$ cat config.mk
export PLATFORM = ihp-sg13g2
export DESIGN_NAME = phase_scheduler
export DESIGN_NICKNAME = d
export VERILOG_FILES = /design/src/rtl/traffic_pkg.sv /design/src/rtl/rr_arbiter.sv /design/src/rtl/phase_scheduler.sv
export SDC_FILE = /design/constraint.sdc
export NUM_CORES = 1
export LEC_CHECK = 0
export BUFFER_PORTS_ARGS = -buffer_cell sg13g2_buf_2
export CORE_MARGIN = 22
export CORE_UTILIZATION = 58
export CTS_BUF_LIST = sg13g2_buf_8
export DETAILED_ROUTE_END_ITERATION = 8
export GPL_TIMING_DRIVEN = 0
export HOLD_SLACK_MARGIN = 0.05
export PLACE_DENSITY = 0.84
export SLEW_MARGIN = 5
export SYNTH_ARGS = -nofsm -noshare
export SYNTH_HDL_FRONTEND = slang
export SYNTH_SLANG_ARGS = --single-unit
$ cat constraint.sdc
create_clock -name clk -period 3.7 [get_ports clk]
set_input_delay 0.555 -clock clk [delete_from_list [all_inputs] [get_ports clk]]
set_output_delay 0.555 -clock clk [all_outputs]
set_load 0.05 [all_outputs]
$ cat src/rtl/traffic_pkg.sv
// traffic_pkg: shared lane count, phase time type, phase state enum and default timings
package traffic_pkg;
    localparam int NUM_LANES = 8;
    typedef logic [6:0] phase_time_t;
    typedef enum logic [2:0] {ALL_RED, GREEN, YELLOW, WALK, EMG} phase_state_t;
    localparam int DEF_MIN_GREEN   = 5;
    localparam int DEF_MAX_GREEN   = 60;
    localparam int DEF_YELLOW_TIME = 3;
    localparam int DEF_ALLRED_TIME = 2;
    localparam int DEF_WALK_TIME   = 15;
endpackage

$ cat src/rtl/rr_arbiter.sv
// rr_arbiter: combinational round-robin pick of the first requesting lane after lastIdx
//   req      - per-lane request
//   lastIdx  - index of the previously granted lane
//   grant    - one-hot grant, zero when nothing requests
//   grantIdx - index of the granted lane (lastIdx when nothing requests)
module rr_arbiter
    import traffic_pkg::*;
(
    input  logic [NUM_LANES-1:0] req,
    input  logic [2:0]           lastIdx,
    output logic [NUM_LANES-1:0] grant,
    output logic [2:0]           grantIdx
);
    logic [2:0] idx;
    logic       found;

    always_comb begin
        grant    = '0;
        grantIdx = lastIdx;
        found    = 1'b0;
        idx      = lastIdx;
        for (int k = 1; k <= NUM_LANES; k++) begin
            idx = lastIdx + 3'(k);
            if (!found && req[idx]) begin
                found       = 1'b1;
                grant[idx]  = 1'b1;
                grantIdx    = idx;
            end
        end
    end
endmodule

$ cat src/rtl/phase_scheduler.sv
// phase_scheduler: round-robin green/yellow/all-red sequencer with emergency preemption
//   clk, rst   - one cycle per second; async active-high reset
//   lanes      - per-lane queue counts, sampled only at the all-red decision point
//   emgSignal  - emergency present; emgLane one-hot request (lowest set bit wins)
//   pedSignal  - pedestrian request (only with PHASE_SCHEDULER_PED_EN defined)
//   green, yellow, walk, phaseTimer - registered light vector and seconds remaining
//   busy       - high whenever the scheduler is not in all-red
// Build option: PHASE_SCHEDULER_PED_EN adds the pedestrian WALK phase.
module phase_scheduler
    import traffic_pkg::*;
#(
    parameter int MIN_GREEN   = DEF_MIN_GREEN,
    parameter int MAX_GREEN   = DEF_MAX_GREEN,
    parameter int YELLOW_TIME = DEF_YELLOW_TIME,
    parameter int ALLRED_TIME = DEF_ALLRED_TIME,
    parameter int WALK_TIME   = DEF_WALK_TIME
)(
    input  logic                        clk,
    input  logic                        rst,
    input  logic [NUM_LANES-1:0][7:0]   lanes,
    input  logic                        emgSignal,
    input  logic [NUM_LANES-1:0]        emgLane,
    input  logic                        pedSignal,
    output logic [NUM_LANES-1:0]        green,
    output logic [NUM_LANES-1:0]        yellow,
    output logic                        walk,
    output phase_time_t                 phaseTimer,
    output logic                        busy
);
    localparam phase_time_t YELLOW_T = phase_time_t'(YELLOW_TIME - 1);
    localparam phase_time_t ALLRED_T = phase_time_t'(ALLRED_TIME - 1);

    phase_state_t         state, stateNext;
    phase_time_t          timerNext, greenLen;
    logic [NUM_LANES-1:0] greenNext, yellowNext, req, grant, emgPick;
    logic [2:0]           lastLane, lastLaneNext, grantIdx;
    logic [8:0]           greenSum;
    logic                 emgActive;

    genvar i;
    generate
        for (i = 0; i < NUM_LANES; i++) begin : gReq
            assign req[i] = |lanes[i];
        end
    endgenerate

    rr_arbiter uArb (
        .req      (req),
        .lastIdx  (lastLane),
        .grant    (grant),
        .grantIdx (grantIdx)
    );

    // isolate the lowest set emergency bit
    assign emgPick   = emgLane & (~emgLane + NUM_LANES'(1));
    assign emgActive = emgSignal && (emgLane != '0);
    assign greenSum  = 9'(MIN_GREEN) + {1'b0, lanes[grantIdx]};
    assign greenLen  = (greenSum > 9'(MAX_GREEN)) ? phase_time_t'(MAX_GREEN) : greenSum[6:0];
    assign busy      = state != ALL_RED;

`ifdef PHASE_SCHEDULER_PED_EN
    localparam phase_time_t WALK_T = phase_time_t'(WALK_TIME - 1);
    logic pedPending, pedNext, walkNext;
`else
    logic unusedPed;
    assign unusedPed = pedSignal;
    assign walk      = 1'b0;
`endif

    always_comb begin
        stateNext    = state;
        timerNext    = phaseTimer - 7'd1;
        greenNext    = green;
        yellowNext   = yellow;
        lastLaneNext = lastLane;
`ifdef PHASE_SCHEDULER_PED_EN
        walkNext     = walk;
`endif
        case (state)
            ALL_RED: if (phaseTimer == '0) begin
                timerNext = '0;
                if (emgActive) begin
                    stateNext = EMG;
                    greenNext = emgPick;
                end
`ifdef PHASE_SCHEDULER_PED_EN
                else if (pedPending) begin
                    stateNext = WALK;
                    walkNext  = 1'b1;
                    timerNext = WALK_T;
                end
`endif
                else if (|req) begin
                    stateNext    = GREEN;
                    greenNext    = grant;
                    timerNext    = greenLen - 7'd1;
                    lastLaneNext = grantIdx;
                end
            end
            GREEN: if (emgActive && emgPick == green) begin
                stateNext = EMG;
                timerNext = '0;
            end else if (emgActive || phaseTimer == '0) begin
                stateNext  = YELLOW;
                greenNext  = '0;
                yellowNext = green;
                timerNext  = YELLOW_T;
            end
            YELLOW: if (phaseTimer == '0) begin
                stateNext  = ALL_RED;
                yellowNext = '0;
                timerNext  = ALLRED_T;
            end
`ifdef PHASE_SCHEDULER_PED_EN
            WALK: if (emgActive || phaseTimer == '0) begin
                stateNext = ALL_RED;
                walkNext  = 1'b0;
                timerNext = ALLRED_T;
            end
`endif
            EMG: begin
                timerNext = '0;
                if (!emgActive || emgPick != green) begin
                    stateNext  = YELLOW;
                    greenNext  = '0;
                    yellowNext = green;
                    timerNext  = YELLOW_T;
                end
            end
            default: begin
                stateNext  = ALL_RED;
                greenNext  = '0;
                yellowNext = '0;
                timerNext  = ALLRED_T;
            end
        endcase
    end

    always_ff @(posedge clk or posedge rst) begin
        if (rst) begin
            state      <= ALL_RED;
            phaseTimer <= ALLRED_T;
            green      <= '0;
            yellow     <= '0;
            lastLane   <= 3'd7;
        end else begin
            state      <= stateNext;
            phaseTimer <= timerNext;
            green      <= greenNext;
            yellow     <= yellowNext;
            lastLane   <= lastLaneNext;
        end
    end

`ifdef PHASE_SCHEDULER_PED_EN
    // requests arriving during WALK are dropped; pending clears on WALK entry
    assign pedNext = (stateNext == WALK && state != WALK) ? 1'b0 :
                     (state == WALK) ? pedPending : (pedPending | pedSignal);

    always_ff @(posedge clk or posedge rst) begin
        if (rst) begin
            walk       <= 1'b0;
            pedPending <= 1'b0;
        end else begin
            walk       <= walkNext;
            pedPending <= pedNext;
        end
    end
`endif
endmodule

==> Word level (Yosys, flattened, before mapping) <==
Cells that the tools add are included.
{ "totals": {"output_inout_bits": 25, "ff_bits": 29} }
{ "op_classes": {"eq_ne": 12, "n_mux": 86, "addsub": 11, "n_reduce_logical": 44, "n_lt_le_gt_ge": 18, "bitwise": 12} }
{ "ops": {"columns": ["cell", "n"], "rows": [
  ["$mux W8", 19],
  ["$pmux W8 S4", 2],
  ["$reduce_or A64 Y1", 1],
  ["$reduce_or A8 Y1", 8],
  ["$or A8 B8 Y8", 7],
  ["$mux W7", 7],
  ["$mux W3", 15],
  ["$lt A3 B4 Y1 const B", 9],
  ["$pmux W7 S4", 1],
  ["$bmux W1 S3", 8],
  ["$bmux W8 S3", 1],
  ["$demux W1 S3", 8],
  ["$ge A3 B1 Y1 const B", 8],
  ["$mux W1", 23],
  ["$logic_and A1 B1 Y1", 17],
  ["$sub A7 B1 Y7 const B", 2],
  ["$add A3 B3 Y3 const B", 4],
  ["$pmux W3 S4", 1],
  ["$ne A2 B2 Y1 const B", 5],
  ["$reduce_and A5 Y1", 2],
  ["$add A3 B8 Y9 const A", 1],
  ["$gt A9 B6 Y1 const B", 1],
  ["$add A8 B1 Y8 const B", 1],
  ["$and A8 B8 Y8", 1],
  ["other kinds (19)", 31]
]} }

==> Depth between registers and ports, before layout <==
Gate-level depths: netlist (run 1).
{ "depth": {"depth_word": 35, "depth_mapped": 18} }

==> Modules after synthesis <==
From an unflattened synthesis (run 1), not the netlist that was laid out.
{ "unflattened": {"cells_unflattened": 579, "area_unflattened_um2": 7634.7} }
{ "modules_own_cells": {"columns": ["module", "cells_per_inst", "instances", "area_per_inst_um2"], "rows": [
  ["phase_scheduler", 299, 1, 4457.9],
  ["rr_arbiter", 280, 1, 3176.7]
]} }

==> Least setup slack after synthesis (run 1) <==
OpenSTA, ideal clock, no wires.
{ "synth_path": {"path_type": "input to register", "start": "input port lanes[19] (netlist name)", "end": "register phaseTimer[3]", "setup_time_ps": 119, "cell_stages": 15, "setup_slack_ps": 859, "path_buffers": 2, "arrival_time_ps": 2722, "cell_sequence": "or4_1 > or2_2 > mux4_1 > a221oi_1 > buf_2 > and4_2 > a221oi_1 > xnor2_1 > buf_8 > mux2_1 > mux2_1 > mux2_2 > nand3_1 > nand3_1 > a21o_1"} }
{ "synth_between": {"elab_chain_len": 35, "elab_cells_between_ends": 57} }
{ "synth_rtl": {"columns": ["item", "line", "source"], "rows": [
  ["start: declaration", "phase_scheduler.sv:20", "input logic [NUM_LANES-1:0][7:0] lanes,"],
  ["$reduce_or A8 Y1", "phase_scheduler.sv:43", "assign req[i] = |lanes[i];"],
  ["$bmux W1 S3", "rr_arbiter.sv:24", "if (!found && req[idx]) begin"],
  ["$mux W1 (not written as such)", "rr_arbiter.sv:24", null],
  ["$mux W1", "rr_arbiter.sv:24", null],
  ["$logic_not A1 Y1", "rr_arbiter.sv:24", null],
  ["$logic_and A1 B1 Y1", "rr_arbiter.sv:24", null],
  ["$mux W1", "rr_arbiter.sv:24", null],
  ["$logic_not A1 Y1", "rr_arbiter.sv:24", null],
  ["(+20 left out)", null, null],
  ["$gt A9 B6 Y1", "phase_scheduler.sv:58", "assign greenLen = (greenSum > 9'(MAX_GREEN)) ? phase_time_t'(MAX_GREEN) : greenSum[6:0];"],
  ["$mux W7", "phase_scheduler.sv:58", null],
  ["$sub A7 B1 Y7", "phase_scheduler.sv:96", "timerNext = greenLen - 7'd1;"],
  ["$mux W7 (*)", "phase_scheduler.sv:93", "else if (|req) begin"],
  ["$mux W7 (*)", "phase_scheduler.sv:82", "if (emgActive) begin"],
  ["$mux W7 (*)", "phase_scheduler.sv:80", "ALL_RED: if (phaseTimer == '0) begin"],
  ["$pmux W7 S4 (*)", "phase_scheduler.sv:79", "case (state)"],
  ["net timerNext[3]", "phase_scheduler.sv:34", "phase_time_t timerNext, greenLen;"],
  ["end signal: assignment", "phase_scheduler.sv:148", "phaseTimer <= timerNext;"],
  ["end: declaration", "phase_scheduler.sv:27", "output phase_time_t phaseTimer,"]
]} }
Mark *: on every way through the listed nets, which the timed path passes. The rest lies on a longest branch. The select of a mux whose other input is x is not followed.
A chain may end at the register's enable or synchronous reset.

==> Worst setup path in the final report (run 1) <==
{ "layout_path": {"start": "input port lanes[18] (netlist name)", "end": "register phaseTimer[3]"} }
Same word-level chain as after synthesis.

==> flow_summary.yaml, run 1 <==
floorplanning:
  taps: 0
  core_mm2: 0.0114
  top_level_ports: 101
  fp.dieH_um: 152
  rows: 28
  die_w_um: 152
  dieArea_mm2: 0.0232
  start_util_pct: 59.4
run:
  cap_violations: 0
sta:
  min_period_ns: 3.42
  relSlewSlack_pct: 87.5
  rsz0062_at_grt: "no"
  tns_ns: 0
  drv_fanout: 0
  hold_viol: 0
  holdWs_ns: 0.278
  finalCritPeriodShare_pct: 92.6
  setup_viol: 0
  fmax_ghz: 0.292
  tightest_slew_ns: 0.314
  slew_violations: 0
  clock-skew-final_ns: 0.00189
power_and_ir_drop:
  p_per_area_mw_per_mm2: 350
  p_leak_uw: 0.250
  vdd_ir_drop_max_mv: 4.15
synth:
  synth_top_flop_cell: "dfrbpq_1"
  syn_inst: 487
  yosysMostFrequentCell: "nand2_1"
  synth.ff_latch_count: 29
  synth-seq-area-share_pct: 20.9
  synth_top_area_share_pct: 20.9
  ys_top_cells_by_count: "nand2_1, o21ai_1, nor2_1"
  yosysWarnings: 1
  yosys.area.top_type: "dfrbpq_1"
  avgSynthCellArea_um2: 14.0
  synthTopCellsByArea: "dfrbpq_1, mux4_1, o21ai_1"
  syn_nets: 563
  ys_types: 39
  syn_area_mm2: 0.00679
clocking:
  clk_latency_ns: 0.17
  path_clk_slew_ns: 0.02
  ctsResizeCount: 0
  postCtsSetupBuffers: 0
  cts_tree: "done"
  cts_buffers: 9
  cts-root-buf: "buf_8"
  clock-sinks: 29
  cts_max_path_buffers: 2
  ctsHoldBuffers: 0
  htree_levels: 3
global_route:
  grt_pass1_wl_mm: 27.4
  grt.overflow.total: 0
  grtUsageTotal_pct: 10.2
  grt_max_degree: 9
  antenna_found_initial: 0
  first_global_vias: 4181
drt:
  num_vias: 4385
  drt_iter0_markers: 426
  viasPerCell: 6.98
  ant_nets: 0
  drc: 0
  drtPass1Iterations: 5
  postRouteWirelength_mm: 17.9
  wl_per_cell_um: 28.5
setup_path:
  worstSetupStartpointType: "input pin"
  endpoint_kind: "flop"
  path_max_fanout: 8
  worstPathRequired_ns: 3.75
  critPathArrivalTime_ns: 3.48
  crit_type: "input pin to flop"
cells_and_area:
  stdcell_area_mm2: 0.00814
  nNetsFinal: 703
  syn_to_final_growth_pct: 19.7
  n_antenna_cell: 0
  fill_cells: 577
  seq_area_mm2: 0.00142
  post_route_cells_drive_above_1_share_pct: 23.6
  multi_input_area_mm2: 0.00481
run_status:
  status: "finished, final reports clean"
place:
  io_buffers: 97
  place_congestion: 0.577
  placed_cell_area_mm2: 0.00790
  dpl.hpwl_mm: 15.1
hold_path:
  hp-class: "flop to flop"
power by group:
group / internal [µW] / switching, µW / total, µW
clock: 180 / 89.5 / 270
sequential: 587 / 54.8 / 642
combinational: 969 / 968 / 1940
final cells by class:
cell class                      instances  area share, %
Inverter                               19           1.49
Clock inverter                          3          0.201
Tie cell                                1         0.0892
Buffer                                 40           5.35
Multi-Input combinational cell        398           59.1
Timing Repair Buffer                  129           13.7
Sequential cell                        29           17.5
Clock buffer                            9           2.61
flip-flops by register name, indices dropped and copies added (netlist names):
| register | cells |
|---|---|
| phaseTimer | 7 |
| state | 3 |
| lastLane | 3 |
| green | 8 |
| yellow | 8 |
cells by family (layout without fill, tap and decap cells):
kind of cell	after synthesis	after routing	share of synthesized area, %
simple gates	222	222	30.7
compound gates	106	106	15.3
buf+inv	59	200	8.20
mux	53	53	21.2
flops	29	29	20.9
xor+xnor	17	17	3.63
other cells	1	1	0.107
worst max-delay path, cell delays in order:
cell and delay [ns]:
buf_2 0.06, or4_1 0.24, nor2_1 0.18, mux2_1 0.19, mux4_1 0.21, buf_4 0.11
buf_1 0.15, and4_1 0.26, o21ai_1 0.08, o21ai_1 0.05, a21o_1 0.14, buf_4 0.13
buf_8 0.08, buf_1 0.26, mux4_1 0.30, mux2_2 0.17, xnor2_1 0.08, nand3_1 0.09
a21o_1 0.12
layout by cell type, fill, tap and decap left out, drive strengths merged:
cell type	synthesis	routed
mux4	23	23
buf	40	178
nor2b	11	11
and2	14	14
xnor2	11	11
and4	4	4
dfrbpq	29	29
or4	5	5
nor3	19	19
a221oi	7	7
tielo	1	1
xor2	6	6
nand4	6	6
and3	4	4
nand2	62	62
o21ai	54	54
or2	14	14
a21o	8	8
nor4	17	17
inv	19	22
or3	1	1
nor2	38	38
a22oi	5	5
a21oi	32	32
nand3b	3	3
nand3	17	17
mux2	30	30
nand2b	7	7
metrics by stage:
stage               utilization (%)  setup WS (ns)  total power (µW)  std cells
global placement               67.1          0.461              2440        584
detailed placement             69.1        -0.0107              2560        615
CTS                            71.1          0.162              2840        627
finish                         71.2          0.275              2850        628
floorplan                         -          0.859              2140        487
global route                   71.2          0.117              3000        628
per-layer routing:
metal	vias to the layer above	part of all wire (%)	track usage, %	wire, µm
Metal1	2080	-	-	-
Metal2	2037	52	28.0	9360
Metal3	259	40	14.3	7110
Metal4	9	7.9	0.197	1410
Metal5	-	0.13	0	23
final timing paths:
path,endpoint,slack [ns],from,depth (start not counted)
hold reg to reg,yellow[0],0.28,yellow[0],2
hold / removal,yellow[0],0.28,yellow[0],2
min in group asynchronous,yellow[6],0.74,rst,3
max in group asynchronous,phaseTimer[1],2.41,rst,5
setup reg to reg,phaseTimer[3],0.38,lastLane[0],19
setup / recovery,phaseTimer[3],0.28,lanes[18],19
Power figures use the tool's default switching activity.
==> inputs of run 2 (changes only) <==
- RECOVER_POWER: default -> 100
==> flow_summary.yaml, run 2 (synthesized netlist as in run 1, its figures left out) <==
clocking:
  cts_max_path_buffers: 2
  clk_latency_ns: 0.17
  clock-sinks: 29
  cts-root-buf: "buf_8"
  cts_buffers: 9
  cts_tree: "done"
  ctsResizeCount: 0
  postCtsSetupBuffers: 0
  ctsHoldBuffers: 0
  htree_levels: 3
  path_clk_slew_ns: 0.02
cells_and_area:
  final_common_cell: "buf_1"
  syn_to_final_growth_pct: 18.8
  largestRegisters: "green (8), yellow (8), phaseTimer (7)"
  post_route_cells_drive_above_1_share_pct: 19.1
  fill_cells: 596
  fin_util_pct: 70.6
  nNetsFinal: 703
  post_layout_nonfiller_instances: 628
  n_antenna_cell: 0
  stdcell_area_mm2: 0.00807
  final_cell_mix: "buf_1, buf_2, nand2_1, o21ai_1, nor2_1"
sta:
  fmax_ghz: 0.288
  setup_viol: 0
  tightest_slew_ns: 0.314
  clock-skew-final_ns: 0.00210
  rsz0062_at_grt: "no"
  relSlewSlack_pct: 87.5
  drv_fanout: 0
  min_period_ns: 3.47
  hold_viol: 0
  finalCritPeriodShare_pct: 93.9
  slew_violations: 0
global_route:
  grt.overflow.total: 0
  grtUsageTotal_pct: 10.2
  first_global_vias: 4181
  grt_max_degree: 9
  grt_pass1_wl_mm: 27.4
  antenna_found_initial: 0
power_and_ir_drop:
  vdd_ir_drop_max_mv: 5.36
  p_leak_uw: 0.250
  p_per_area_mw_per_mm2: 347
drt:
  postRouteWirelength_mm: 17.9
  viasPerCell: 6.94
  drt_iter0_markers: 371
  wl_per_cell_um: 28.5
  num_vias: 4356
  ant_nets: 0
  drc: 0
  drtPass1Iterations: 4
floorplanning:
  fp.dieH_um: 152
  top_level_ports: 101
  die_w_um: 152
  core_mm2: 0.0114
  start_util_pct: 59.4
  taps: 0
  rows: 28
  dieArea_mm2: 0.0232
setup_path:
  endpoint_kind: "flop"
  critPathArrivalTime_ns: 3.52
  worstPathRequired_ns: 3.75
  worstSetupStartpointType: "input pin"
  crit_type: "input pin to flop"
  path_max_fanout: 8
place:
  place_congestion: 0.577
  placed_cell_area_mm2: 0.00790
  dp_cells: 615
  io_buffers: 97
  dpl.hpwl_mm: 15.1
hold_path:
  hp-class: "flop to flop"
run:
  cap_violations: 0
run_status:
  status: "finished, final reports clean"
## run 2: cell types whose count changed in the layout (fill, tap and decap cells not counted)
cell	change
and4_1	+1
and4_2	-1
buf_1	+26
buf_2	-25
buf_8	-1
mux2_1	+1
mux2_2	-1
## run 2: worst max-delay path: stages
cell and delay [ns]:
buf_1 0.06, or4_1 0.25, nor2_1 0.19, mux2_1 0.19, mux4_1 0.21, buf_4 0.11, buf_1 0.15, and4_1 0.26
o21ai_1 0.08, o21ai_1 0.05, a21o_1 0.14, buf_4 0.12, buf_1 0.10, buf_1 0.28, mux4_1 0.30, mux2_2 0.17
xnor2_1 0.08, nand3_1 0.09, a21o_1 0.12
## run 2: final timing paths
path                        startpoint             to  slack [ns]  cells past startpoint
max reg2reg                lastLane[0]  phaseTimer[3]        0.37                     19
min in group asynchronous          rst      yellow[6]        0.74                      3
min reg2reg                  yellow[1]      yellow[1]        0.28                      2
max in group asynchronous          rst  phaseTimer[1]        2.41                      5
max                          lanes[18]  phaseTimer[3]        0.23                     19
min                          yellow[1]      yellow[1]        0.28                      2
## run 2: final cells by class
type / count / area [µm²] / share of cell area (%)
multi-input combinational: 398 / 4810 / 59.6
buffer: 40 / 419 / 5.19
sequential: 29 / 1420 / 17.6
clock buffer: 9 / 212 / 2.63
tie: 1 / 7.26 / 0.0899
timing repair buffer: 129 / 1070 / 13.2
inverter: 19 / 122 / 1.51
clock inverter: 3 / 16.3 / 0.202
## run 2: metrics by stage
step                      hold WS, ns  power, µW  setup WS (ns)  TNS [ns]
after global placement          0.271       2440          0.461         0
after floorplan                 0.346       2140          0.859         0
final                           0.277       2800          0.227         0
after CTS                       0.282       2840          0.162         0
after global routing            0.288       2950         0.0703         0
after detailed placement        0.275       2560        -0.0107   -0.0121
## run 2: power by group
group | total (µW) | switching [µW] | internal, µW
Clock | 270 | 90.0 | 180
Sequential | 640 | 53.2 | 587
Combinational | 1890 | 965 | 926
Total | 2800 | 1110 | 1690
## run 2: metal layers
| layer | GRT usage (%) | vias to the layer above | wire length (µm) |
|---|---|---|---|
| Metal1 | - | 2078 | - |
| Metal2 | 28.0 | 2050 | 9490 |
| Metal3 | 14.3 | 228 | 7200 |
| Metal4 | 0.197 | 0 | 1210 |
| Metal5 | 0 | - | 0 |
==> inputs of run 3 (changes only) <==
- CORE_ASPECT_RATIO: default -> 0.8
- CTS_CLUSTER_SIZE: default -> 6
==> flow_summary.yaml, run 3 (synthesized netlist as in run 1, its figures left out) <==
setup_path:
  worstSetupStartpointType: "input pin"
  timing.rr.start: "lastLane[0]"
  path_max_fanout: 8
  critPathArrivalTime_ns: 3.50
  ff2ff_setup_slack_ns: 0.34
  crit_type: "input pin to flop"
  endpoint_kind: "flop"
  worstPathRequired_ns: 3.75
  startpoint: "lanes[51]"
global_route:
  grtUsageTotal_pct: 10.4
  antenna_found_initial: 0
  grt_pass1_wl_mm: 27.8
  first_global_vias: 4284
  grt_max_degree: 9
  grt.overflow.total: 0
floorplanning:
  dieArea_mm2: 0.0232
  top_level_ports: 101
  fp.dieH_um: 141
  die_w_um: 165
  rows: 25
  start_util_pct: 59.7
  core_mm2: 0.0114
  taps: 0
power_and_ir_drop:
  p_int_uw: 1710
  seq_power_share_pct: 22.5
  p_per_area_mw_per_mm2: 353
  swShare_pct: 39.9
  comb_power_share_pct: 67.9
  p_leak_uw: 0.249
  vdd_ir_drop_max_mv: 5.64
  power_switching_uw: 1140
  clockPowerShare_pct: 9.6
cells_and_area:
  post_layout_nonfiller_instances: 627
  final_cell_mix: "buf_1, buf_2, nand2_1, o21ai_1, nor2_1"
  stdcell_area_mm2: 0.00808
  final_common_cell: "buf_1"
  syn_to_final_growth_pct: 18.9
  largestRegisters: "green (8), yellow (8), phaseTimer (7)"
  post_route_cells_drive_above_1_share_pct: 19.5
  n_antenna_cell: 0
  nNetsFinal: 702
drt:
  drt_iter0_markers: 258
  drtPass1Iterations: 5
  dr_wl_metal3_mm: 7.68
  num_vias: 4216
  wl_metal4_mm: 1.12
  drc: 0
  postRouteWirelength_mm: 17.7
  ant_nets: 0
  viasPerCell: 6.72
  wl_metal2_mm: 8.81
  wl_per_cell_um: 28.2
place:
  placed_cell_area_mm2: 0.00789
  dpl.hpwl_mm: 15.0
  io_buffers: 97
  place_congestion: 0.580
  dp_cells: 614
sta:
  rsz0062_at_grt: "no"
  drv_fanout: 0
  relSlewSlack_pct: 87.1
  min_period_ns: 3.45
  clock-skew-final_ns: 0.00189
  fmax_ghz: 0.290
  holdWs_ns: 0.277
  finalCritPeriodShare_pct: 93.3
  slew_violations: 0
  setup_viol: 0
  hold_viol: 0
  tightest_slew_ns: 0.325
clocking:
  cts_max_path_buffers: 2
  cts-root-buf: "buf_8"
  clk_latency_ns: 0.16
  cts_buffers: 9
  ctsResizeCount: 0
  cts_tree: "done"
  clock-sinks: 29
  htree_levels: 3
  path_clk_slew_ns: 0.02
hold_path:
  hp-class: "flop to flop"
  min-delay-start: "yellow[3]"
run_status:
  status: "finished, final reports clean"
run:
  cap_violations: 0
run 3: final timing paths:
path | end | cells past startpoint
max reg2reg | phaseTimer[3] | 19
min in group asynchronous | state[2] | 3
min | yellow[3] | 2
max | phaseTimer[3] | 18
min reg2reg | yellow[3] | 2
max in group asynchronous | yellow[5] | 4
run 3: final cells by class:
class,instances,area [µm²]
Multi-Input combinational cell,398,4810
Buffer,40,434
Sequential cell,29,1420
Fill cell,593,3300
Timing Repair Buffer,128,1060
Inverter,19,122
Tie cell,1,7.26
Clock inverter,3,16.3
Clock buffer,9,212
run 3: worst max-delay path: stages:
cell and delay, ns:
buf_1 0.07, nor4_1 0.29, and2_1 0.19, mux4_1 0.27, mux2_1 0.15, buf_8 0.08, buf_1 0.14, and4_2 0.23
a221oi_1 0.17, xnor2_1 0.18, buf_8 0.13, buf_1 0.26, mux2_1 0.23, mux2_1 0.12, mux2_2 0.15, nand3_1 0.10
nand3_1 0.09, a21o_1 0.12
run 3: per-layer routing:
metal   track usage (%)  up-vias  share of wire, %
Metal5           0.0774        -              0.42
Metal4            0.356       11               6.3
Metal3             16.2      207                43
Metal2             26.1     1925                50
Metal1                -     2073                 -
run 3: metrics by stage:
stage	setup TNS, ns	total power (µW)	setup WS, ns	util, %
global placement	0	2450	0.482	67.4
detailed placement	-0.0704	2570	-0.0410	69.3
global route	0	3010	0.0653	71.0
floorplan	0	2140	0.859	-
finish	0	2850	0.248	71.0
CTS	0	2850	0.130	71.3
run 3: timing repair:
action                                  in CTS  in global routing
hold buffers                                 0                  0
endpoints found under the setup margin       0                  5
setup buffers                                0                  1
run 3: power groups by stage:
| stage | Clock (µW) | Sequential (µW) | Combinational, µW |
|---|---|---|---|
| floorplan | 0 | 757 | 1380 |
| global placement | 0 | 642 | 1810 |
| detailed placement | 0 | 646 | 1930 |
| CTS | 276 | 645 | 1930 |
| global route | 288 | 653 | 2070 |
| finish | 273 | 643 | 1940 |
